## src/rtl/alu_pkg.sv

```systemverilog
`default_nettype none
// ============================================================================
// Module   : alu_pkg
// Brief    : Opcode map, FSM state encoding and shared helpers for alu_seq.
// Revision : 1.0 - initial release
// ============================================================================
package alu_pkg;

  localparam logic [3:0] OP_ADD = 4'b0001;
  localparam logic [3:0] OP_SUB = 4'b0010;
  localparam logic [3:0] OP_AND = 4'b0011;
  localparam logic [3:0] OP_OR  = 4'b0100;
  localparam logic [3:0] OP_XOR = 4'b0101;
  localparam logic [3:0] OP_NOT = 4'b0110;
  localparam logic [3:0] OP_SHL = 4'b0111;
  localparam logic [3:0] OP_SHR = 4'b1000;
  localparam logic [3:0] OP_MUL = 4'b1001;
  localparam logic [3:0] OP_DIV = 4'b1010;
  localparam logic [3:0] OP_MOD = 4'b1011;

  localparam logic [1:0] IDLE = 2'd0;
  localparam logic [1:0] MUL  = 2'd1;
  localparam logic [1:0] DIV  = 2'd2;
  localparam logic [1:0] DONE = 2'd3;

  typedef struct packed {
    logic div_by_zero;
    logic illegal_op;
  } alu_flags_t;

  function automatic logic op_is_legal(input logic [3:0] op);
    return (op >= OP_ADD) && (op <= OP_MOD);
  endfunction

  // Iterative ops enter their loop state; everything else finishes next cycle.
  function automatic logic [1:0] first_state(input logic [3:0] op);
    case (op)
      OP_MUL:         return MUL;
      OP_DIV, OP_MOD: return DIV;
      default:        return DONE;
    endcase
  endfunction

endpackage
`default_nettype wire

```

## src/rtl/alu_seq_if.sv

```systemverilog
`default_nettype none
// ============================================================================
// Module   : alu_seq_if
// Brief    : start/busy/done request bus between issue logic and alu_seq.
// Revision : 1.0 - initial release
// ============================================================================
interface alu_seq_if #(
  parameter int WIDTH = 16
) ();

  logic                 start;
  logic [WIDTH-1:0]     a;
  logic [WIDTH-1:0]     b;
  logic [3:0]           alu_op;
  logic                 busy;
  logic                 done;
  logic [2*WIDTH-1:0]   result;
  logic                 zero;
  logic                 div_by_zero;
  logic                 illegal_op;

  modport master (
    output start, a, b, alu_op,
    input  busy, done, result, zero, div_by_zero, illegal_op
  );

  modport slave (
    input  start, a, b, alu_op,
    output busy, done, result, zero, div_by_zero, illegal_op
  );

endinterface
`default_nettype wire

```

## src/rtl/alu_seq_divstep.sv

```systemverilog
`default_nettype none
// ============================================================================
// Module   : alu_seq_divstep
// Brief    : One combinational restoring-division step (compare, subtract).
// Revision : 1.0 - initial release
// ============================================================================
module alu_seq_divstep #(
  parameter int WIDTH = 16
) (
  input  logic [WIDTH:0]   rem_in,
  input  logic [WIDTH-1:0] divisor,
  output logic [WIDTH-1:0] rem_out,
  output logic             q_bit
);

  logic [WIDTH-1:0] w_diff;

  // When the subtract is taken the difference is below divisor, so WIDTH bits suffice.
  assign q_bit   = (rem_in >= {1'b0, divisor});
  assign w_diff  = rem_in[WIDTH-1:0] - divisor;
  assign rem_out = q_bit ? w_diff : rem_in[WIDTH-1:0];

endmodule
`default_nettype wire

```

## src/rtl/alu_seq.sv

```systemverilog
`default_nettype none
// ============================================================================
// Module   : alu_seq
// Brief    : Registered ALU; single-cycle logic ops, iterative MUL/DIV/MOD.
// Revision : 1.0 - initial release
// ============================================================================
module alu_seq
  import alu_pkg::*;
#(
  parameter int WIDTH = 16,
  parameter int CNT_W = $clog2(WIDTH + 1)
) (
  input  logic     clk,
  input  logic     rst,
  alu_seq_if.slave bus
);

  localparam int RW = 2 * WIDTH;
  localparam logic [WIDTH-1:0] c_shl_lim = WIDTH'(2 * WIDTH);
  localparam logic [WIDTH-1:0] c_shr_lim = WIDTH'(WIDTH);
  localparam logic [CNT_W-1:0] c_last    = CNT_W'(WIDTH - 1);

  logic [1:0]       r_state;
  logic [3:0]       r_op;
  logic [WIDTH-1:0] r_a;
  logic [WIDTH-1:0] r_b;
  logic [RW-1:0]    r_mcand;
  logic [RW-1:0]    r_acc;
  logic [WIDTH-1:0] r_rem;
  logic [CNT_W-1:0] r_cnt;
  logic [RW-1:0]    r_result;
  logic             r_zero;
  alu_flags_t       r_flags;
  logic             r_busy;
  logic             r_done;

  logic [1:0]       w_state_nxt;
  logic             w_load;
  logic [RW-1:0]    w_result_nxt;
  alu_flags_t       w_flags_nxt;
  logic [RW-1:0]    w_a_ext;
  logic [RW-1:0]    w_b_ext;
  logic [RW-1:0]    w_single;
  logic [RW-1:0]    w_mul_next;
  logic [WIDTH-1:0] w_rem_next;
  logic             w_q_bit;
  logic [WIDTH-1:0] w_quo_final;
  logic [RW-1:0]    w_div_result;

  assign w_a_ext = {{WIDTH{1'b0}}, bus.a};
  assign w_b_ext = {{WIDTH{1'b0}}, bus.b};

  always_comb begin
    w_single = '0;
    case (bus.alu_op)
      OP_ADD:  w_single = w_a_ext + w_b_ext;
      OP_SUB:  w_single = w_a_ext - w_b_ext;
      OP_AND:  w_single = w_a_ext & w_b_ext;
      OP_OR:   w_single = w_a_ext | w_b_ext;
      OP_XOR:  w_single = w_a_ext ^ w_b_ext;
      OP_NOT:  w_single = {{WIDTH{1'b0}}, ~bus.a};
      OP_SHL:  w_single = (bus.b >= c_shl_lim) ? '0 : (w_a_ext << bus.b);
      OP_SHR:  w_single = (bus.b >= c_shr_lim) ? '0 : (w_a_ext >> bus.b);
      default: w_single = '0;
    endcase
  end

  // Shift-add: r_b is consumed LSB first while the multiplicand walks left.
  assign w_mul_next = r_acc + (r_b[0] ? r_mcand : '0);

  // r_a doubles as dividend shifter and quotient collector.
  alu_seq_divstep #(
    .WIDTH (WIDTH)
  ) u_divstep (
    .rem_in  ({r_rem, r_a[WIDTH-1]}),
    .divisor (r_b),
    .rem_out (w_rem_next),
    .q_bit   (w_q_bit)
  );

  assign w_quo_final  = {r_a[WIDTH-2:0], w_q_bit};
  assign w_div_result = (r_op == OP_MOD) ? {{WIDTH{1'b0}}, w_rem_next}
                                         : {{WIDTH{1'b0}}, w_quo_final};

  always_comb begin
    w_state_nxt  = r_state;
    w_load       = 1'b0;
    w_result_nxt = '0;
    w_flags_nxt  = '0;
    case (r_state)
      IDLE: begin
        if (bus.start) begin
          w_state_nxt = first_state(bus.alu_op);
          if (first_state(bus.alu_op) == DONE) begin
            w_load                 = 1'b1;
            w_result_nxt           = w_single;
            w_flags_nxt.illegal_op = !op_is_legal(bus.alu_op);
          end
        end
      end
      MUL: begin
        if (r_cnt == c_last) begin
          w_state_nxt  = DONE;
          w_load       = 1'b1;
          w_result_nxt = w_mul_next;
        end
      end
      DIV: begin
        // A zero divisor falls out of the algorithm as all-ones / dividend.
        if (r_cnt == c_last) begin
          w_state_nxt             = DONE;
          w_load                  = 1'b1;
          w_result_nxt            = w_div_result;
          w_flags_nxt.div_by_zero = (r_b == '0);
        end
      end
      DONE:    w_state_nxt = IDLE;
      default: w_state_nxt = IDLE;
    endcase
  end

  always_ff @(posedge clk or posedge rst) begin
    if (rst) begin
      r_state  <= IDLE;
      r_op     <= '0;
      r_a      <= '0;
      r_b      <= '0;
      r_mcand  <= '0;
      r_acc    <= '0;
      r_rem    <= '0;
      r_cnt    <= '0;
      r_result <= '0;
      r_zero   <= 1'b0;
      r_flags  <= '0;
      r_busy   <= 1'b0;
      r_done   <= 1'b0;
    end else begin
      r_state <= w_state_nxt;
      r_busy  <= (w_state_nxt != IDLE);
      r_done  <= (w_state_nxt == DONE);
      if (w_load) begin
        r_result <= w_result_nxt;
        r_zero   <= (w_result_nxt == '0);
        r_flags  <= w_flags_nxt;
      end
      case (r_state)
        IDLE: begin
          if (bus.start) begin
            r_op    <= bus.alu_op;
            r_a     <= bus.a;
            r_b     <= bus.b;
            r_mcand <= w_a_ext;
            r_acc   <= '0;
            r_rem   <= '0;
            r_cnt   <= '0;
          end
        end
        MUL: begin
          r_acc   <= w_mul_next;
          r_mcand <= r_mcand << 1;
          r_b     <= r_b >> 1;
          r_cnt   <= r_cnt + CNT_W'(1);
        end
        DIV: begin
          r_rem <= w_rem_next;
          r_a   <= w_quo_final;
          r_cnt <= r_cnt + CNT_W'(1);
        end
        default: ;
      endcase
    end
  end

  assign bus.busy        = r_busy;
  assign bus.done        = r_done;
  assign bus.result      = r_result;
  assign bus.zero        = r_zero;
  assign bus.div_by_zero = r_flags.div_by_zero;
  assign bus.illegal_op  = r_flags.illegal_op;

endmodule
`default_nettype wire

```

## src/flat_wrapper.sv

```systemverilog
// flat-port wrapper written by rule: the top's interface ports become plain ports
module alu_seq_flat import alu_pkg::*;
#(
  parameter int WIDTH = 16,
  parameter int CNT_W = $clog2(WIDTH + 1)
)
  (clk, rst, bus_start, bus_a, bus_b, bus_alu_op, bus_busy, bus_done, bus_result, bus_zero, bus_div_by_zero, bus_illegal_op);
  alu_seq_if #(.WIDTH(WIDTH)) bus_i ();
  input  logic clk;
  input  logic rst;
  input wire logic [$bits(bus_i.start)-1:0] bus_start;
  input wire logic [$bits(bus_i.a)-1:0] bus_a;
  input wire logic [$bits(bus_i.b)-1:0] bus_b;
  input wire logic [$bits(bus_i.alu_op)-1:0] bus_alu_op;
  output wire logic [$bits(bus_i.busy)-1:0] bus_busy;
  output wire logic [$bits(bus_i.done)-1:0] bus_done;
  output wire logic [$bits(bus_i.result)-1:0] bus_result;
  output wire logic [$bits(bus_i.zero)-1:0] bus_zero;
  output wire logic [$bits(bus_i.div_by_zero)-1:0] bus_div_by_zero;
  output wire logic [$bits(bus_i.illegal_op)-1:0] bus_illegal_op;
  assign bus_i.start = bus_start;
  assign bus_i.a = bus_a;
  assign bus_i.b = bus_b;
  assign bus_i.alu_op = bus_alu_op;
  assign bus_busy = bus_i.busy;
  assign bus_done = bus_i.done;
  assign bus_result = bus_i.result;
  assign bus_zero = bus_i.zero;
  assign bus_div_by_zero = bus_i.div_by_zero;
  assign bus_illegal_op = bus_i.illegal_op;
  alu_seq #(.WIDTH(WIDTH), .CNT_W(CNT_W)) u_core (.clk(clk), .rst(rst), .bus(bus_i));
endmodule
```

## config.mk

```make
export PLATFORM = asap7
export DESIGN_NAME = alu_seq_flat
export DESIGN_NICKNAME = d
export VERILOG_FILES = /design/src/rtl/alu_pkg.sv /design/src/rtl/alu_seq_if.sv /design/src/rtl/alu_seq_divstep.sv /design/src/rtl/alu_seq.sv /design/src/flat_wrapper.sv
export SDC_FILE = /design/constraint.sdc
export NUM_CORES = 1
export LEC_CHECK = 0
export BUFFER_PORTS_ARGS = -buffer_cell BUFx2_ASAP7_75t_R
export CAP_MARGIN = 40
export CORE_AREA = 2.5 2.5 36.5 28.2
export CORNER = TC
export DETAILED_ROUTE_END_ITERATION = 16
export DIE_AREA = 0 0 39 30.7
export HOLD_SLACK_MARGIN = 6.0
export SLEW_MARGIN = 20
export SYNTH_ARGS = -nofsm -noshare
export SYNTH_HDL_FRONTEND = slang
export SYNTH_SLANG_ARGS = --single-unit
```

## constraint.sdc

```tcl
# times in ps, capacitances in fF
create_clock -name clk -period 980 [get_ports clk]
set_input_delay 196 -clock clk [delete_from_list [all_inputs] [get_ports clk]]
set_output_delay 196 -clock clk [all_outputs]
set_load 0.5 [all_outputs]
```

# Word-level counts from Yosys, hierarchy flattened
# Cells that the tools add are included.
# classes
addsub	5
order_cmp	5
eq_ne	19
shifts	2
n_mux	38
bitwise	4
n_reduce_logical	15
# op_table
cell	count
32-bit 2-to-1 mux	9
32-bit one-hot mux with 8 select lines	1
32-bit one-hot mux with 2 select lines	2
16-bit one-hot mux with 2 select lines	3
32-bit one-hot mux with 3 select lines	1
16-bit 2-to-1 mux	5
32-bit adder	1
32-bit logical NOT	1
16-bit by 16-bit left shift with 32-bit output	1
16-bit by 16-bit >> shifter with 32-bit output	1
4-bit == test, second input constant	5
16-bit by 16-bit adder with 17-bit output	1
17-bit by 16-bit greater-or-equal comparator with 1-bit output	1
16-bit by 16-bit subtractor with 17-bit output	1
16-bit AND	1
4-bit by 3-bit == test with 1-bit output, second input constant	4
16-bit by 5-bit greater-or-equal comparator with 1-bit output, second input constant	1
16-bit by 6-bit greater-or-equal comparator with 1-bit output, second input constant	1
16-bit logical NOT	1
16-bit NOT	1
16-bit OR	1
16-bit subtractor	1
16-bit XOR	1
5-bit one-hot mux with 2 select lines	1
other kinds (21)	42
# totals
regBits	160
inputBits	39
output_inout_bits	37
elab_cells	102

# Longest topological paths before layout
# Gate-level depths: netlist (run 1).
# logic_depth
word_depth	10
depth_mapped	18
mapped_depth_nobuf	17

# Cells and area by module
# Synthesis (run 1) repeated with hierarchy kept, for this count alone.
# hier_totals
cells_unflattened	2161
area_unflattened_um2	263.213
# modules_own_cells
mod	instances	cells_each	area_each_um2
alu_seq	1	2000	244.405
alu_seq_divstep	1	161	18.808

# Worst setup path after synthesis (run 1)
# Ideal clock, no wire load.
# synth_timing
kind	input-to-reg
from	in bus_b[0]
to	reg u_core.r_zero (netlist: u_core.bus.zero)
arrival_ps	695.0
required_time_ps	958.8
setup_slack_ps	263.9
stages	17
path_buffers	4
cell_sequence	BUFx2 -> BUFx2 -> BUFx2 -> AND2x2 -> FAx1 -> MAJx2 -> OA21x2 -> OA21x2 -> OA22x2 -> AOI221x1 -> OAI21x1 -> BUFx2 -> OA21x2 -> OA22x2 -> AND5x1 -> AND4x1 -> AO32x2
# synth_via
elab_chain_len	7
elab_cells_between_ends	16
classes_between	2 x add/sub; 2 x order compare; 2 x shift; 6 x mux; 3 x bitwise; 1 x reduce/logical
# synth_rtl
item	line_no	source
start: declaration	flat_wrapper.sv:13	input wire logic [$bits(bus_i.b)-1:0] bus_b;
16-bit by 5-bit greater-or-equal comparator with 1-bit output (tied with other cells)	alu_seq.sv:63	OP_SHR: w_single = (bus.b >= c_shr_lim) ? '0 : (w_a_ext >> bus.b);
32-bit 2-to-1 mux, on equally long branches	alu_seq.sv:63, alu_seq.sv:62	
32-bit one-hot mux with 8 select lines (*)	alu_seq.sv:55	case (bus.alu_op)
32-bit 2-to-1 mux (*)	alu_seq.sv:94	if (first_state(bus.alu_op) == DONE) begin
32-bit 2-to-1 mux (*)	alu_seq.sv:92	if (bus.start) begin
32-bit one-hot mux with 3 select lines (*)	alu_seq.sv:90	case (r_state)
32-bit logical NOT (*)	alu_seq.sv:143	r_zero <= (w_result_nxt == '0);
end signal: assignment	alu_seq.sv:143	
end: declaration	alu_seq.sv:32	logic r_zero;
# Mark *: on every way between the ends. The rest lies on a longest branch, timed or not.
# A chain may end at the register's enable or synchronous reset.

# Worst setup path in the final report (run 1)
# layout_timing
from	in bus_b[1]
to	reg u_core.r_zero (netlist: u_core.bus.zero)
# The elaborated chain is that of the path after synthesis.

==> flow_results.xml, run 1 <==
<?xml version="1.0" encoding="UTF-8"?>
<metrics>
  <group name="routing">
    <metric name="antenna_violating_nets_post_route" unit="">0</metric>
    <metric name="wl_per_cell" unit="um">3.46</metric>
    <metric name="drt-total-wl" unit="um">8310</metric>
    <metric name="detailedRoute.firstIterationViolations" unit="">605</metric>
    <metric name="detailroute.via_count" unit="">21700</metric>
    <metric name="routedLengthm2" unit="um">3090</metric>
    <metric name="firstDrtPassIters" unit="">5</metric>
    <metric name="dr_wl_m3" unit="um">3760</metric>
    <metric name="viasPerCell" unit="">9.06</metric>
    <metric name="post-route-drc-count" unit="">0</metric>
    <metric name="uppermost_signal_routing_layer_after_detailed_routing" unit="">M6</metric>
    <metric name="detailroute.wirelength.m4" unit="um">1210</metric>
  </group>
  <group name="yosys">
    <metric name="yosys_warnings" unit="">1</metric>
    <metric name="number_of_distinct_standard_cells_referenced_by_the_synthesized_netlist" unit="">44</metric>
    <metric name="syn_inst" unit="">2077</metric>
    <metric name="synth_async_sr_flop_share" unit="%">100</metric>
    <metric name="synth_sequential_area_ratio" unit="%">23.6</metric>
    <metric name="avgSynthCellArea" unit="sq um">0.124</metric>
    <metric name="ys_dominant_reg_cell" unit="">DFFASRHQNx1_ASAP7_75t_R</metric>
    <metric name="syn_area" unit="sq um">257</metric>
    <metric name="ys_seq_elements" unit="">160</metric>
  </group>
  <group name="final_layout">
    <metric name="most_common_cell_after_layout_fill_and_taps_aside" unit="">INVx1_ASAP7_75t_R</metric>
    <metric name="layout-drive-gt1-share" unit="%">37.8</metric>
    <metric name="diodes" unit="">0</metric>
    <metric name="layout_common_cells" unit="">INVx1_ASAP7_75t_R (171), DFFASRHQNx1_ASAP7_75t_R (160), TIEHIx1_ASAP7_75t_R (160), OA21x2_ASAP7_75t_R (143), OR3x1_ASAP7_75t_R (140)</metric>
    <metric name="final_nets" unit="">2193</metric>
    <metric name="layout.filler_cells" unit="">3990</metric>
    <metric name="flow.area_growth_from_synthesis" unit="%">5.68</metric>
  </group>
  <group name="sta">
    <metric name="layout_worst_path_cycle_share" unit="%">82.4</metric>
    <metric name="fin_setup_tns" unit="ps">0</metric>
    <metric name="final.hold.worst_slack" unit="ps">56.9</metric>
    <metric name="final.min_clock_period" unit="ps">808</metric>
    <metric name="skew_final" unit="ps">10.6</metric>
    <metric name="drv_slew" unit="">0</metric>
    <metric name="worst_slew_margin_rel" unit="%">19.9</metric>
    <metric name="timing_hold_violations_final" unit="">0</metric>
    <metric name="maxClockFrequency" unit="MHz">1240</metric>
    <metric name="final-setup-viol-count" unit="">0</metric>
    <metric name="grt_setup_unrepaired" unit="">no</metric>
    <metric name="worst_slew_pin_slew" unit="ps">256</metric>
  </group>
  <group name="floorplanning">
    <metric name="die_area" unit="sq um">1200</metric>
    <metric name="initial_core_util" unit="%">29.9</metric>
    <metric name="die-width" unit="um">39</metric>
    <metric name="core_region_area" unit="sq um">861</metric>
    <metric name="design.portCount" unit="">76</metric>
    <metric name="die_y" unit="um">30.7</metric>
    <metric name="fp-row-count" unit="">94</metric>
  </group>
  <group name="power">
    <metric name="power" unit="mW">1.54</metric>
    <metric name="irDropWorstVdd" unit="mV">2.20</metric>
    <metric name="power.density" unit="nW/um^2">5660</metric>
    <metric name="p_leak" unit="nW">212</metric>
  </group>
  <group name="place">
    <metric name="buffer_ports.inserted" unit="">75</metric>
    <metric name="post-dp-hpwl" unit="um">6310</metric>
    <metric name="final_replace_weighted_congestion" unit="">0.643</metric>
  </group>
  <group name="clock_network">
    <metric name="cts_made_buffers" unit="">17</metric>
    <metric name="cts-htree-levels" unit="">4</metric>
    <metric name="clkSinkCount" unit="">160</metric>
    <metric name="clock_tree_from_tritoncts" unit="">done</metric>
    <metric name="cts-resized-gates" unit="">0</metric>
    <metric name="clock_tree.root_cell" unit="">BUFx8_ASAP7_75t_R</metric>
    <metric name="cts_hold_buf" unit="">0</metric>
    <metric name="cts_setup_buffers" unit="">0</metric>
    <metric name="clock_latency" unit="ps">85</metric>
    <metric name="clk_pin_slew" unit="ps">15</metric>
    <metric name="cts-root-to-sink-buffers" unit="">2</metric>
  </group>
  <group name="critical_path">
    <metric name="reg2reg_slack" unit="ps">276</metric>
    <metric name="path_cells" unit="">BUFx2 -&gt; INVx1 -&gt; OA31x2 -&gt; OA31x2 -&gt; OA211x2 -&gt; AO21x1 -&gt; XOR2x2 -&gt; OA211x2 -&gt; OA211x2 -&gt; AND5x1 -&gt; AND5x1 -&gt; AND4x1 -&gt; AO32x2</metric>
    <metric name="crit_type" unit="">input port to flip-flop</metric>
    <metric name="critical-path-max-stage-delay" unit="ps">151</metric>
    <metric name="buffering_stage_count_on_the_worst_path_with_inverters_included" unit="">2</metric>
    <metric name="timing.critical_path.from_type" unit="">input port</metric>
    <metric name="reg2reg_to" unit="">u_core.bus.result[22]$_DFFE_PP0P_</metric>
    <metric name="worstSetupEndpointType" unit="">flip-flop</metric>
    <metric name="timing.critical_path.slowest_stage_cell" unit="">INVx1_ASAP7_75t_R</metric>
    <metric name="reg2regPathDepth" unit="">9</metric>
    <metric name="cp_data_required_time" unit="ps">1036</metric>
    <metric name="r2r_start" unit="">u_core.r_state[0]$_DFF_PP0_</metric>
    <metric name="worstPathArrival" unit="ps">864</metric>
    <metric name="critical-path-top-delay-family" unit="">compound AO/OA/AOI/OAI gates</metric>
    <metric name="crit_top_cell" unit="">OA211x2_ASAP7_75t_R</metric>
    <metric name="cp_max_fo" unit="">47</metric>
  </group>
  <group name="run_status">
    <metric name="outcome" unit="">complete, no violations</metric>
  </group>
  <group name="global_route">
    <metric name="grt_max_degree" unit="">110</metric>
    <metric name="grt_pass1_wl" unit="um">11800</metric>
    <metric name="first_global_vias" unit="">18200</metric>
    <metric name="grt-ovfl-total" unit="">0</metric>
    <metric name="groute.usage.overall" unit="%">8.00</metric>
  </group>
  <group name="min_path">
    <metric name="holdCritStartpoint" unit="">u_core.r_rem[15]$_DFFE_PP0P_</metric>
    <metric name="min_delay_path_depth" unit="">1</metric>
    <metric name="min_delay_worst_endpoint" unit="">u_core.r_rem[15]$_DFFE_PP0P_</metric>
    <metric name="hold_path.class" unit="">flip-flop to flip-flop</metric>
  </group>
  <group name="run">
    <metric name="max_cap_violations" unit="">0</metric>
  </group>
</metrics>
synth_stat cells, types with 2 or more instances:
master	count	share of area, %
AO22x1_ASAP7_75t_R	15	0.77
OR3x1_ASAP7_75t_R	140	4.8
INVx1_ASAP7_75t_R	173	2.9
XNOR2x2_ASAP7_75t_R	131	8.2
OR4x1_ASAP7_75t_R	50	2.0
OAI21x1_ASAP7_75t_R	44	2.0
AOI21x1_ASAP7_75t_R	70	3.2
AOI211x1_ASAP7_75t_R	6	0.41
AND5x1_ASAP7_75t_R	13	0.59
AO221x1_ASAP7_75t_R	11	0.62
BUFx3_ASAP7_75t_R	7	0.24
OA222x2_ASAP7_75t_R	5	0.34
AND4x1_ASAP7_75t_R	18	0.71
AO21x1_ASAP7_75t_R	135	4.6
XNOR2x1_ASAP7_75t_R	2	0.14
MAJx2_ASAP7_75t_R	50	2.6
FAx1_ASAP7_75t_R	4	0.32
NOR2x1_ASAP7_75t_R	66	2.2
NAND2x1_ASAP7_75t_R	122	4.2
OR2x2_ASAP7_75t_R	74	2.5
OAI22x1_ASAP7_75t_R	56	3.2
NOR3x1_ASAP7_75t_R	2	0.12
AND3x1_ASAP7_75t_R	42	1.4
OA211x2_ASAP7_75t_R	120	5.4
AO32x1_ASAP7_75t_R	38	1.7
AO31x2_ASAP7_75t_R	10	0.91
BUFx6f_ASAP7_75t_R	4	0.23
BUFx2_ASAP7_75t_R	187	5.3
OA21x2_ASAP7_75t_R	143	5.7
XOR2x2_ASAP7_75t_R	39	2.4
OA33x2_ASAP7_75t_R	8	0.45
DFFASRHQNx1_ASAP7_75t_R	160	24
AOI22x1_ASAP7_75t_R	4	0.23
AND2x2_ASAP7_75t_R	70	2.4
OR5x1_ASAP7_75t_R	9	0.41
NAND3x1_ASAP7_75t_R	5	0.31
OA31x2_ASAP7_75t_R	14	1.2
AOI221x1_ASAP7_75t_R	2	0.16
OA22x2_ASAP7_75t_R	23	1.3
power breakdown:
group | internal (mW) | leakage, nW | switching, mW
Combinational | 0.423 | 175 | 0.491
Clock | 0.132 | 10.8 | 0.0992
Sequential | 0.281 | 26.6 | 0.113
Total | 0.835 | 212 | 0.703
layout make-up:
type,instances,area [sq um],area share (%)
Clock buffer,19,5.69,2.09
Inverter,173,7.63,2.81
Timing Repair Buffer,93,7.63,2.81
Clock inverter,13,2.23,0.821
Tie cell,160,7.00,2.58
Multi-Input combinational cell,1545,174,64.0
Tap cell,236,6.88,2.53
Sequential cell,160,60.7,22.3
per-stage QoR:
| stage | cell area, sq um | worst slack [ps] | utilization (%) | instances |
|---|---|---|---|---|
| 2_1_floorplan | 264 | 264 | - | 2236 |
| 3_3_place_gp | 263 | 128 | 30.6 | 2366 |
| 3_5_place_dp | 263 | 126 | 30.6 | 2366 |
| 4_1_cts | 271 | 207 | 31.5 | 2398 |
| 5_1_grt | 272 | 180 | 31.6 | 2399 |
| 6_report | 272 | 172 | 31.6 | 2399 |
kinds of logic after synthesis:
group,count (synthesis),synth area share (%)
adders and majority gates,54,2.87
DFF,160,23.6
other,1,0.0170
xor gates and xnor gates,172,10.7
and+or+nand+nor,611,21.6
buffers and inverters,371,8.71
AOI/OAI and AO/OA,708,32.4
state kept, by name, indices dropped and copies added (netlist names):
| signal | flops |
|---|---|
| u_core.bus.done | 1 |
| u_core.r_op | 4 |
| u_core.r_rem | 16 |
| u_core.r_b | 16 |
| u_core.bus.illegal_op | 1 |
| u_core.bus.busy | 1 |
| u_core.r_state | 2 |
| u_core.r_a | 16 |
| u_core.bus.div_by_zero | 1 |
| u_core.bus.zero | 1 |
| u_core.r_cnt | 5 |
| u_core.bus.result | 32 |
| u_core.r_acc | 32 |
| u_core.r_mcand | 32 |
worst register-to-register path, stage by stage, from the launching register on:
cell                     delay [ps]
DFFASRHQNx1_ASAP7_75t_R         116
BUFx3_ASAP7_75t_R                68
NAND2x1_ASAP7_75t_R              97
OR2x2_ASAP7_75t_R                69
AND3x1_ASAP7_75t_R               40
OR2x2_ASAP7_75t_R                50
INVx2_ASAP7_75t_R                80
BUFx3_ASAP7_75t_R                93
NAND2x1_ASAP7_75t_R              39
OA21x2_ASAP7_75t_R               28
how the worst max path moves through the flow:
stage,from,to,slack [ps],cells past startpoint
6_report,bus_b[1],u_core.bus.zero$_DFFE_PP0P_,172,13
5_1_grt,bus_b[1],u_core.bus.zero$_DFFE_PP0P_,180,13
4_1_cts,bus_b[1],u_core.bus.zero$_DFFE_PP0P_,207,13
3_5_place_dp,bus_b[1],u_core.bus.zero$_DFFE_PP0P_,126,13
3_3_place_gp,bus_b[1],u_core.bus.zero$_DFFE_PP0P_,128,13
2_1_floorplan,bus_b[0],u_core.bus.zero$_DFFE_PP0P_,264,17
routing by layer:
layer  vias up  GRT usage [%]
M1        7390              -
M2       12300           19.0
M3        1895           15.1
M4         183           3.35
M5           8           1.59
M6           0              0
M7           -              0
Note: power is estimated with default switching activity, not from simulation.
==> inputs of run 2 (changes only) <==
- ABC_AREA: default -> 1
- CORE_AREA: 2.5 2.5 36.5 28.2 -> 2.5 2.5 37.2 28.7
- DIE_AREA: 0 0 39 30.7 -> 0 0 39.7 31.2
- clock period: 980 -> 690 ps (I/O delays scaled with it)
==> flow_results.xml, run 2 <==
<?xml version="1.0" encoding="UTF-8"?>
<metrics>
  <group name="run_status">
    <metric name="outcome" unit="">complete, no violations</metric>
  </group>
  <group name="yosys">
    <metric name="commonest_cells_post_synth" unit="">INVx1_ASAP7_75t_R (330), AOI21x1_ASAP7_75t_R (229), OAI21x1_ASAP7_75t_R (222)</metric>
    <metric name="ys_dominant_reg_cell" unit="">DFFASRHQNx1_ASAP7_75t_R</metric>
    <metric name="area_share_of_fa_ha_maj_cells_after_synthesis" unit="%">0.550</metric>
    <metric name="netlist_top_cells_area" unit="">DFFASRHQNx1_ASAP7_75t_R (23%), AOI21x1_ASAP7_75t_R (10%), OAI21x1_ASAP7_75t_R (9.7%)</metric>
    <metric name="yosys_warnings" unit="">1</metric>
    <metric name="synth_largest_type_area_fraction" unit="%">22.6</metric>
    <metric name="synth_sequential_area_ratio" unit="%">22.6</metric>
    <metric name="synth_compound_gate_area_share" unit="%">35.2</metric>
    <metric name="synth_async_sr_flop_share" unit="%">100</metric>
    <metric name="avgSynthCellArea" unit="sq um">0.116</metric>
    <metric name="yosys.area_share.xor_xnor" unit="%">3.48</metric>
    <metric name="synth.largest_area_cell" unit="">DFFASRHQNx1_ASAP7_75t_R</metric>
    <metric name="synthSimpleGateAreaFrac" unit="%">28.2</metric>
    <metric name="yosysMostFrequentCell" unit="">INVx1_ASAP7_75t_R</metric>
    <metric name="syn_area" unit="sq um">268</metric>
    <metric name="ys_seq_elements" unit="">160</metric>
    <metric name="syn_inst" unit="">2309</metric>
    <metric name="dominant_combinational_cell_family_by_area_after_synthesis" unit="">compound AO/OA/AOI/OAI gates</metric>
    <metric name="number_of_distinct_standard_cells_referenced_by_the_synthesized_netlist" unit="">46</metric>
  </group>
  <group name="clock_network">
    <metric name="cts_made_buffers" unit="">17</metric>
    <metric name="cts-htree-levels" unit="">4</metric>
    <metric name="clock_latency" unit="ps">89</metric>
    <metric name="cts_setup_buffers" unit="">0</metric>
    <metric name="clk_pin_slew" unit="ps">17</metric>
    <metric name="cts_hold_buf" unit="">0</metric>
    <metric name="clkSinkCount" unit="">160</metric>
    <metric name="cts-root-to-sink-buffers" unit="">2</metric>
    <metric name="clock_tree.root_cell" unit="">BUFx8_ASAP7_75t_R</metric>
    <metric name="cts-resized-gates" unit="">0</metric>
    <metric name="clock_tree_from_tritoncts" unit="">done</metric>
  </group>
  <group name="critical_path">
    <metric name="worstSetupEndpointType" unit="">flip-flop</metric>
    <metric name="cp_data_required_time" unit="ps">748</metric>
    <metric name="crit_top_cell" unit="">INVx1_ASAP7_75t_R</metric>
    <metric name="path_cells" unit="">BUFx3 -&gt; INVx1 -&gt; NOR2x1 -&gt; INVx2 -&gt; NOR2x1 -&gt; INVx1 -&gt; AND3x1 -&gt; INVx1 -&gt; BUFx3 -&gt; AO21x1 -&gt; NAND2x1</metric>
    <metric name="buffering_stage_count_on_the_worst_path_with_inverters_included" unit="">6</metric>
    <metric name="timing.critical_path.from_type" unit="">flip-flop</metric>
    <metric name="worstSetupPathDepth" unit="">11</metric>
    <metric name="critical-path-max-stage-delay" unit="ps">65</metric>
    <metric name="cp_max_fo" unit="">23</metric>
    <metric name="reg2regPathDepth" unit="">11</metric>
    <metric name="worstPathArrival" unit="ps">624</metric>
    <metric name="critical-path-top-delay-family" unit="">buffers and inverters</metric>
    <metric name="crit_type" unit="">flip-flop to flip-flop</metric>
    <metric name="timing.critical_path.slowest_stage_cell" unit="">INVx1_ASAP7_75t_R</metric>
  </group>
  <group name="routing">
    <metric name="detailedRoute.firstIterationViolations" unit="">476</metric>
    <metric name="antenna_violating_nets_post_route" unit="">0</metric>
    <metric name="wl_per_cell" unit="um">3.07</metric>
    <metric name="firstDrtPassIters" unit="">4</metric>
    <metric name="drt-total-wl" unit="um">8400</metric>
    <metric name="viasPerCell" unit="">8.07</metric>
    <metric name="detailroute.wirelength.m4" unit="um">1280</metric>
    <metric name="routedLengthm2" unit="um">3410</metric>
    <metric name="dr_wl_m3" unit="um">3510</metric>
    <metric name="post-route-drc-count" unit="">0</metric>
    <metric name="detailroute.via_count" unit="">22100</metric>
  </group>
  <group name="global_route">
    <metric name="first_global_vias" unit="">18000</metric>
    <metric name="grt_pass1_wl" unit="um">11900</metric>
    <metric name="grt_max_degree" unit="">87</metric>
    <metric name="grt-ovfl-total" unit="">0</metric>
    <metric name="groute.usage.overall" unit="%">7.94</metric>
  </group>
  <group name="place">
    <metric name="buffer_ports.inserted" unit="">75</metric>
    <metric name="post-dp-hpwl" unit="um">6680</metric>
    <metric name="placed_cell_area" unit="sq um">281</metric>
    <metric name="final_replace_weighted_congestion" unit="">0.649</metric>
    <metric name="place_worst_setup_slack" unit="ps">88.9</metric>
  </group>
  <group name="min_path">
    <metric name="hold_path.class" unit="">flip-flop to flip-flop</metric>
    <metric name="min_delay_path_depth" unit="">1</metric>
  </group>
  <group name="final_layout">
    <metric name="layout_common_cells" unit="">INVx1_ASAP7_75t_R (327), AOI21x1_ASAP7_75t_R (229), OAI21x1_ASAP7_75t_R (222), AO21x1_ASAP7_75t_R (209), NAND2x1_ASAP7_75t_R (207)</metric>
    <metric name="diodes" unit="">0</metric>
    <metric name="layout-drive-gt1-share" unit="%">20.4</metric>
    <metric name="final_nets" unit="">2525</metric>
    <metric name="most_common_cell_after_layout_fill_and_taps_aside" unit="">INVx1_ASAP7_75t_R</metric>
    <metric name="fin_area" unit="sq um">289</metric>
    <metric name="flow.area_growth_from_synthesis" unit="%">7.90</metric>
  </group>
  <group name="sta">
    <metric name="drv_slew" unit="">0</metric>
    <metric name="worst_slew_pin_slew" unit="ps">212</metric>
    <metric name="layout_worst_path_cycle_share" unit="%">82.0</metric>
    <metric name="timing_hold_violations_final" unit="">0</metric>
    <metric name="fin_setup_tns" unit="ps">0</metric>
    <metric name="grt_setup_unrepaired" unit="">no</metric>
    <metric name="post-route-worst-setup-slack" unit="ps">124</metric>
    <metric name="final.hold.worst_slack" unit="ps">57.5</metric>
    <metric name="skew_final" unit="ps">15.0</metric>
    <metric name="worst_slew_margin_rel" unit="%">33.7</metric>
    <metric name="final-setup-viol-count" unit="">0</metric>
    <metric name="final.min_clock_period" unit="ps">566</metric>
    <metric name="maxClockFrequency" unit="MHz">1770</metric>
  </group>
  <group name="floorplanning">
    <metric name="die_y" unit="um">31.2</metric>
    <metric name="design.portCount" unit="">76</metric>
    <metric name="initial_core_util" unit="%">29.9</metric>
    <metric name="die-width" unit="um">39.7</metric>
    <metric name="die_area" unit="sq um">1240</metric>
    <metric name="core_region_area" unit="sq um">897</metric>
    <metric name="fp-row-count" unit="">96</metric>
  </group>
  <group name="power">
    <metric name="power.density" unit="nW/um^2">7240</metric>
    <metric name="power" unit="mW">2.09</metric>
    <metric name="irDropWorstVdd" unit="mV">4.42</metric>
    <metric name="p_leak" unit="nW">223</metric>
  </group>
  <group name="run">
    <metric name="max_cap_violations" unit="">0</metric>
  </group>
</metrics>
-- run 2: changes by cell type after synthesis, sizes merged, moves of 81 or more --
cell and delta:
AOI21 +159, INV +177, NAND2 +122, NOR2 +158, OA21 -81, OAI21 +178, OR3 -94, XNOR2 -118
-- run 2: routing by layer --
layer	up-vias	part of all wire (%)	GRT usage, %
M1	7874	-	-
M2	12400	41	20.4
M3	1681	42	13.4
M4	107	15	3.57
M5	2	2.0	1.12
M6	2	0.24	0.509
M7	-	0.14	0.298
-- run 2: kinds of logic (layout without fill, tap and decap cells) --
family          after synthesis  in the layout
fa+ha+maj                     9              9
flops                       160            160
compound gates              856            856
buf+inv                     472            499
simple gates                753            753
xor+xnor                     58             58
other cells                   1            160
-- run 2: worst paths after layout --
check | start | endpoint | slack, ps
setup / recovery | u_core.r_state[0]$_DFF_PP0_ | u_core.bus.result[10]$_DFFE_PP0P_ | 124
hold / removal | u_core.r_acc[2]$_DFFE_PP0P_ | u_core.r_acc[2]$_DFFE_PP0P_ | 57
setup reg to reg | u_core.r_state[0]$_DFF_PP0_ | u_core.bus.result[10]$_DFFE_PP0P_ | 124
hold reg to reg | u_core.r_acc[2]$_DFFE_PP0P_ | u_core.r_acc[2]$_DFFE_PP0P_ | 57
max in group asynchronous | rst | u_core.bus.result[21]$_DFFE_PP0P_ | 464
min in group asynchronous | rst | u_core.r_rem[12]$_DFFE_PP0P_ | 65
-- run 2: final cells by class --
class / count / area (sq um)
fillers: 4354 / 608
multi-input cells: 1676 / 181
flip-flops and latches: 160 / 60.7
inverters: 350 / 15.7
repair buffers: 117 / 9.84
well taps: 241 / 7.03
tie cells: 160 / 7.00
clock buffers: 17 / 5.31
clock inverters: 15 / 2.74
-- run 2: worst register-to-register path, stage by stage, from the launching register on --
cell	delay (ps)
DFFASRHQNx1_ASAP7_75t_R	55
BUFx3_ASAP7_75t_R	34
INVx1_ASAP7_75t_R	28
NOR2x1_ASAP7_75t_R	19
INVx2_ASAP7_75t_R	63
NOR2x1_ASAP7_75t_R	44
INVx1_ASAP7_75t_R	63
AND3x1_ASAP7_75t_R	55
INVx1_ASAP7_75t_R	65
BUFx3_ASAP7_75t_R	57
AO21x1_ASAP7_75t_R	41
NAND2x1_ASAP7_75t_R	19
-- run 2: where the power goes --
group / internal [mW] / total, mW / switching [mW]
Clock: 0.182 / 0.339 / 0.157
Sequential: 0.394 / 0.493 / 0.0988
Combinational: 0.493 / 1.26 / 0.766
Total: 1.07 / 2.09 / 1.02
-- run 2: per-stage QoR --
step	utilization, %	std cells
floorplan	-	2468
global placement	31.3	2702
detailed placement	31.3	2704
CTS	32.2	2736
global route	32.2	2736
finish	32.2	2736
==> inputs of run 3 (changes only) <==
- clock period: 690 -> 520 ps (I/O delays scaled with it)
==> flow_results.xml, run 3 (synthesis results as in run 2) <==
<?xml version="1.0" encoding="UTF-8"?>
<metrics>
  <group name="run_status">
    <metric name="outcome" unit="">complete, no violations</metric>
  </group>
  <group name="routing">
    <metric name="drt-total-wl" unit="um">8330</metric>
    <metric name="firstDrtPassIters" unit="">5</metric>
    <metric name="detailedRoute.firstIterationViolations" unit="">398</metric>
    <metric name="antenna_violating_nets_post_route" unit="">0</metric>
    <metric name="wl_per_cell" unit="um">2.93</metric>
    <metric name="detailroute.via_count" unit="">22400</metric>
    <metric name="post-route-drc-count" unit="">0</metric>
    <metric name="viasPerCell" unit="">7.88</metric>
  </group>
  <group name="final_layout">
    <metric name="final_nets" unit="">2634</metric>
    <metric name="layout_common_cells" unit="">INVx1_ASAP7_75t_R (326), AOI21x1_ASAP7_75t_R (229), OAI21x1_ASAP7_75t_R (222), AO21x1_ASAP7_75t_R (209), NAND2x1_ASAP7_75t_R (207)</metric>
    <metric name="flow.area_growth_from_synthesis" unit="%">11.5</metric>
    <metric name="layout-drive-gt1-share" unit="%">23.8</metric>
    <metric name="finalNonFillerCells" unit="">2845</metric>
    <metric name="diodes" unit="">0</metric>
    <metric name="layout.core_utilization" unit="%">33.3</metric>
    <metric name="fin_area" unit="sq um">299</metric>
    <metric name="regArea" unit="sq um">60.7</metric>
    <metric name="most_common_cell_after_layout_fill_and_taps_aside" unit="">INVx1_ASAP7_75t_R</metric>
    <metric name="layout.filler_cells" unit="">4377</metric>
    <metric name="multiInputGateArea" unit="sq um">181</metric>
  </group>
  <group name="clock_network">
    <metric name="cts-htree-levels" unit="">4</metric>
    <metric name="clock_tree_from_tritoncts" unit="">done</metric>
    <metric name="clock_latency" unit="ps">86</metric>
    <metric name="clock_tree.root_cell" unit="">BUFx8_ASAP7_75t_R</metric>
    <metric name="clk_pin_slew" unit="ps">14</metric>
    <metric name="cts_made_buffers" unit="">17</metric>
    <metric name="cts-root-to-sink-buffers" unit="">2</metric>
    <metric name="cts-resized-gates" unit="">0</metric>
    <metric name="cts_hold_buf" unit="">0</metric>
    <metric name="clkSinkCount" unit="">160</metric>
    <metric name="cts_setup_buffers" unit="">0</metric>
  </group>
  <group name="critical_path">
    <metric name="reg2regPathDepth" unit="">18</metric>
    <metric name="timing.critical_path.from_type" unit="">flip-flop</metric>
    <metric name="path_cells" unit="">BUFx6f -&gt; BUFx6f -&gt; OR3x1 -&gt; NAND2x2 -&gt; INVx2 -&gt; AND2x4 -&gt; NAND2x1 -&gt; OAI21x1 -&gt; AOI21x1 -&gt; XNOR2x2 -&gt; NOR2x1 -&gt; AOI21x1 -&gt; OAI21x1 -&gt; NOR2x1 -&gt; NAND2x1 -&gt; NOR2x1 -&gt; NAND2x1 -&gt; OAI21x1</metric>
    <metric name="cp_data_required_time" unit="ps">584</metric>
    <metric name="crit_type" unit="">flip-flop to flip-flop</metric>
    <metric name="critical-path-max-stage-delay" unit="ps">59</metric>
    <metric name="cp_max_fo" unit="">20</metric>
    <metric name="worstSetupEndpointType" unit="">flip-flop</metric>
    <metric name="timing.critical_path.slowest_stage_cell" unit="">DFFASRHQNx1_ASAP7_75t_R</metric>
    <metric name="worstPathArrival" unit="ps">560</metric>
  </group>
  <group name="global_route">
    <metric name="grt_max_degree" unit="">54</metric>
    <metric name="groute.usage.overall" unit="%">7.91</metric>
    <metric name="grt_pass1_wl" unit="um">11900</metric>
    <metric name="grt-ovfl-total" unit="">0</metric>
    <metric name="first_global_vias" unit="">18400</metric>
  </group>
  <group name="sta">
    <metric name="fin_setup_tns" unit="ps">0</metric>
    <metric name="timing_hold_violations_final" unit="">0</metric>
    <metric name="skew_final" unit="ps">11.9</metric>
    <metric name="maxClockFrequency" unit="MHz">2010</metric>
    <metric name="final-setup-viol-count" unit="">0</metric>
    <metric name="worst_slew_pin_slew" unit="ps">215</metric>
    <metric name="final.min_clock_period" unit="ps">497</metric>
    <metric name="drv_slew" unit="">0</metric>
    <metric name="layout_worst_path_cycle_share" unit="%">95.5</metric>
    <metric name="final.hold.worst_slack" unit="ps">46.1</metric>
    <metric name="worst_slew_margin_rel" unit="%">32.9</metric>
    <metric name="grt_setup_unrepaired" unit="">no</metric>
  </group>
  <group name="floorplanning">
    <metric name="design.portCount" unit="">76</metric>
    <metric name="die_y" unit="um">31.2</metric>
    <metric name="initial_core_util" unit="%">29.9</metric>
    <metric name="die-width" unit="um">39.7</metric>
    <metric name="core_region_area" unit="sq um">897</metric>
    <metric name="fp-row-count" unit="">96</metric>
    <metric name="die_area" unit="sq um">1240</metric>
  </group>
  <group name="place">
    <metric name="final_replace_weighted_congestion" unit="">0.632</metric>
    <metric name="numPlacedInstances" unit="">2813</metric>
    <metric name="post-dp-hpwl" unit="um">6800</metric>
    <metric name="placed_cell_area" unit="sq um">291</metric>
    <metric name="buffer_ports.inserted" unit="">75</metric>
  </group>
  <group name="power">
    <metric name="p_leak" unit="nW">241</metric>
    <metric name="power.density" unit="nW/um^2">9360</metric>
    <metric name="irDropWorstVdd" unit="mV">4.58</metric>
  </group>
  <group name="run">
    <metric name="max_cap_violations" unit="">0</metric>
  </group>
  <group name="min_path">
    <metric name="hold_path.class" unit="">input port to async pin</metric>
  </group>
</metrics>
run 3: cell count changes in the layout (fill, tap and decap cells not counted), sizes merged:
cell | previous run | this run
BUF | 134 | 247
INV | 361 | 360
CKINVDC | 4 | 1
run 3: critical path, delay by kind of cell (launching register included):
family          cells  cell delay, ps
simple gates        9             176
compound gates      5             112
buf+inv             3              79
flops               1              59
xor+xnor            1              39
run 3: path summary, 6_finish.rpt:
path	endpoint	start	slack, ps
setup / recovery	u_core.bus.zero$_DFFE_PP0P_	u_core.r_b[0]$_DFFE_PP0P_	23
hold / removal	u_core.r_rem[11]$_DFFE_PP0P_	rst	46
setup reg to reg	u_core.bus.zero$_DFFE_PP0P_	u_core.r_b[0]$_DFFE_PP0P_	23
hold reg to reg	u_core.r_acc[2]$_DFFE_PP0P_	u_core.r_acc[2]$_DFFE_PP0P_	57
max in group asynchronous	u_core.bus.result[14]$_DFFE_PP0P_	rst	328
min in group clk	u_core.r_op[0]$_DFFE_PP0P_	bus_alu_op[0]	48
run 3: final cells by class:
class / count / share of cell area, %
inverters: 350 / 5.26
clock buffers: 21 / 2.00
repair buffers: 226 / 6.80
clock inverters: 11 / 0.459
multi-input cells: 1676 / 60.5
well taps: 241 / 2.35
flip-flops and latches: 160 / 20.3
tie cells: 160 / 2.34
run 3: power by group:
part / switching [mW] / internal (mW)
Combinational: 1.01 / 0.686
Sequential: 0.131 / 0.524
Clock: 0.186 / 0.255
Total: 1.33 / 1.46
run 3: per-layer routing:
layer  vias to the layer above  routed length [um]  GRT usage [%]
M7                           -                   0              0
M6                           0                   0              0
M5                           2                 159           1.20
M4                          99                1320           3.62
M3                        1749                3490           13.5
M2                       12500                3360           20.6
M1                        8091                   -              -
run 3: per-stage QoR:
stage	power, mW	setup WS (ps)
after floorplan	2.08	-14.4
after global placement	2.34	-2.62
after detailed placement	2.36	-5.66
after CTS	2.80	27.9
after global routing	2.90	0.930
final	2.80	23.4
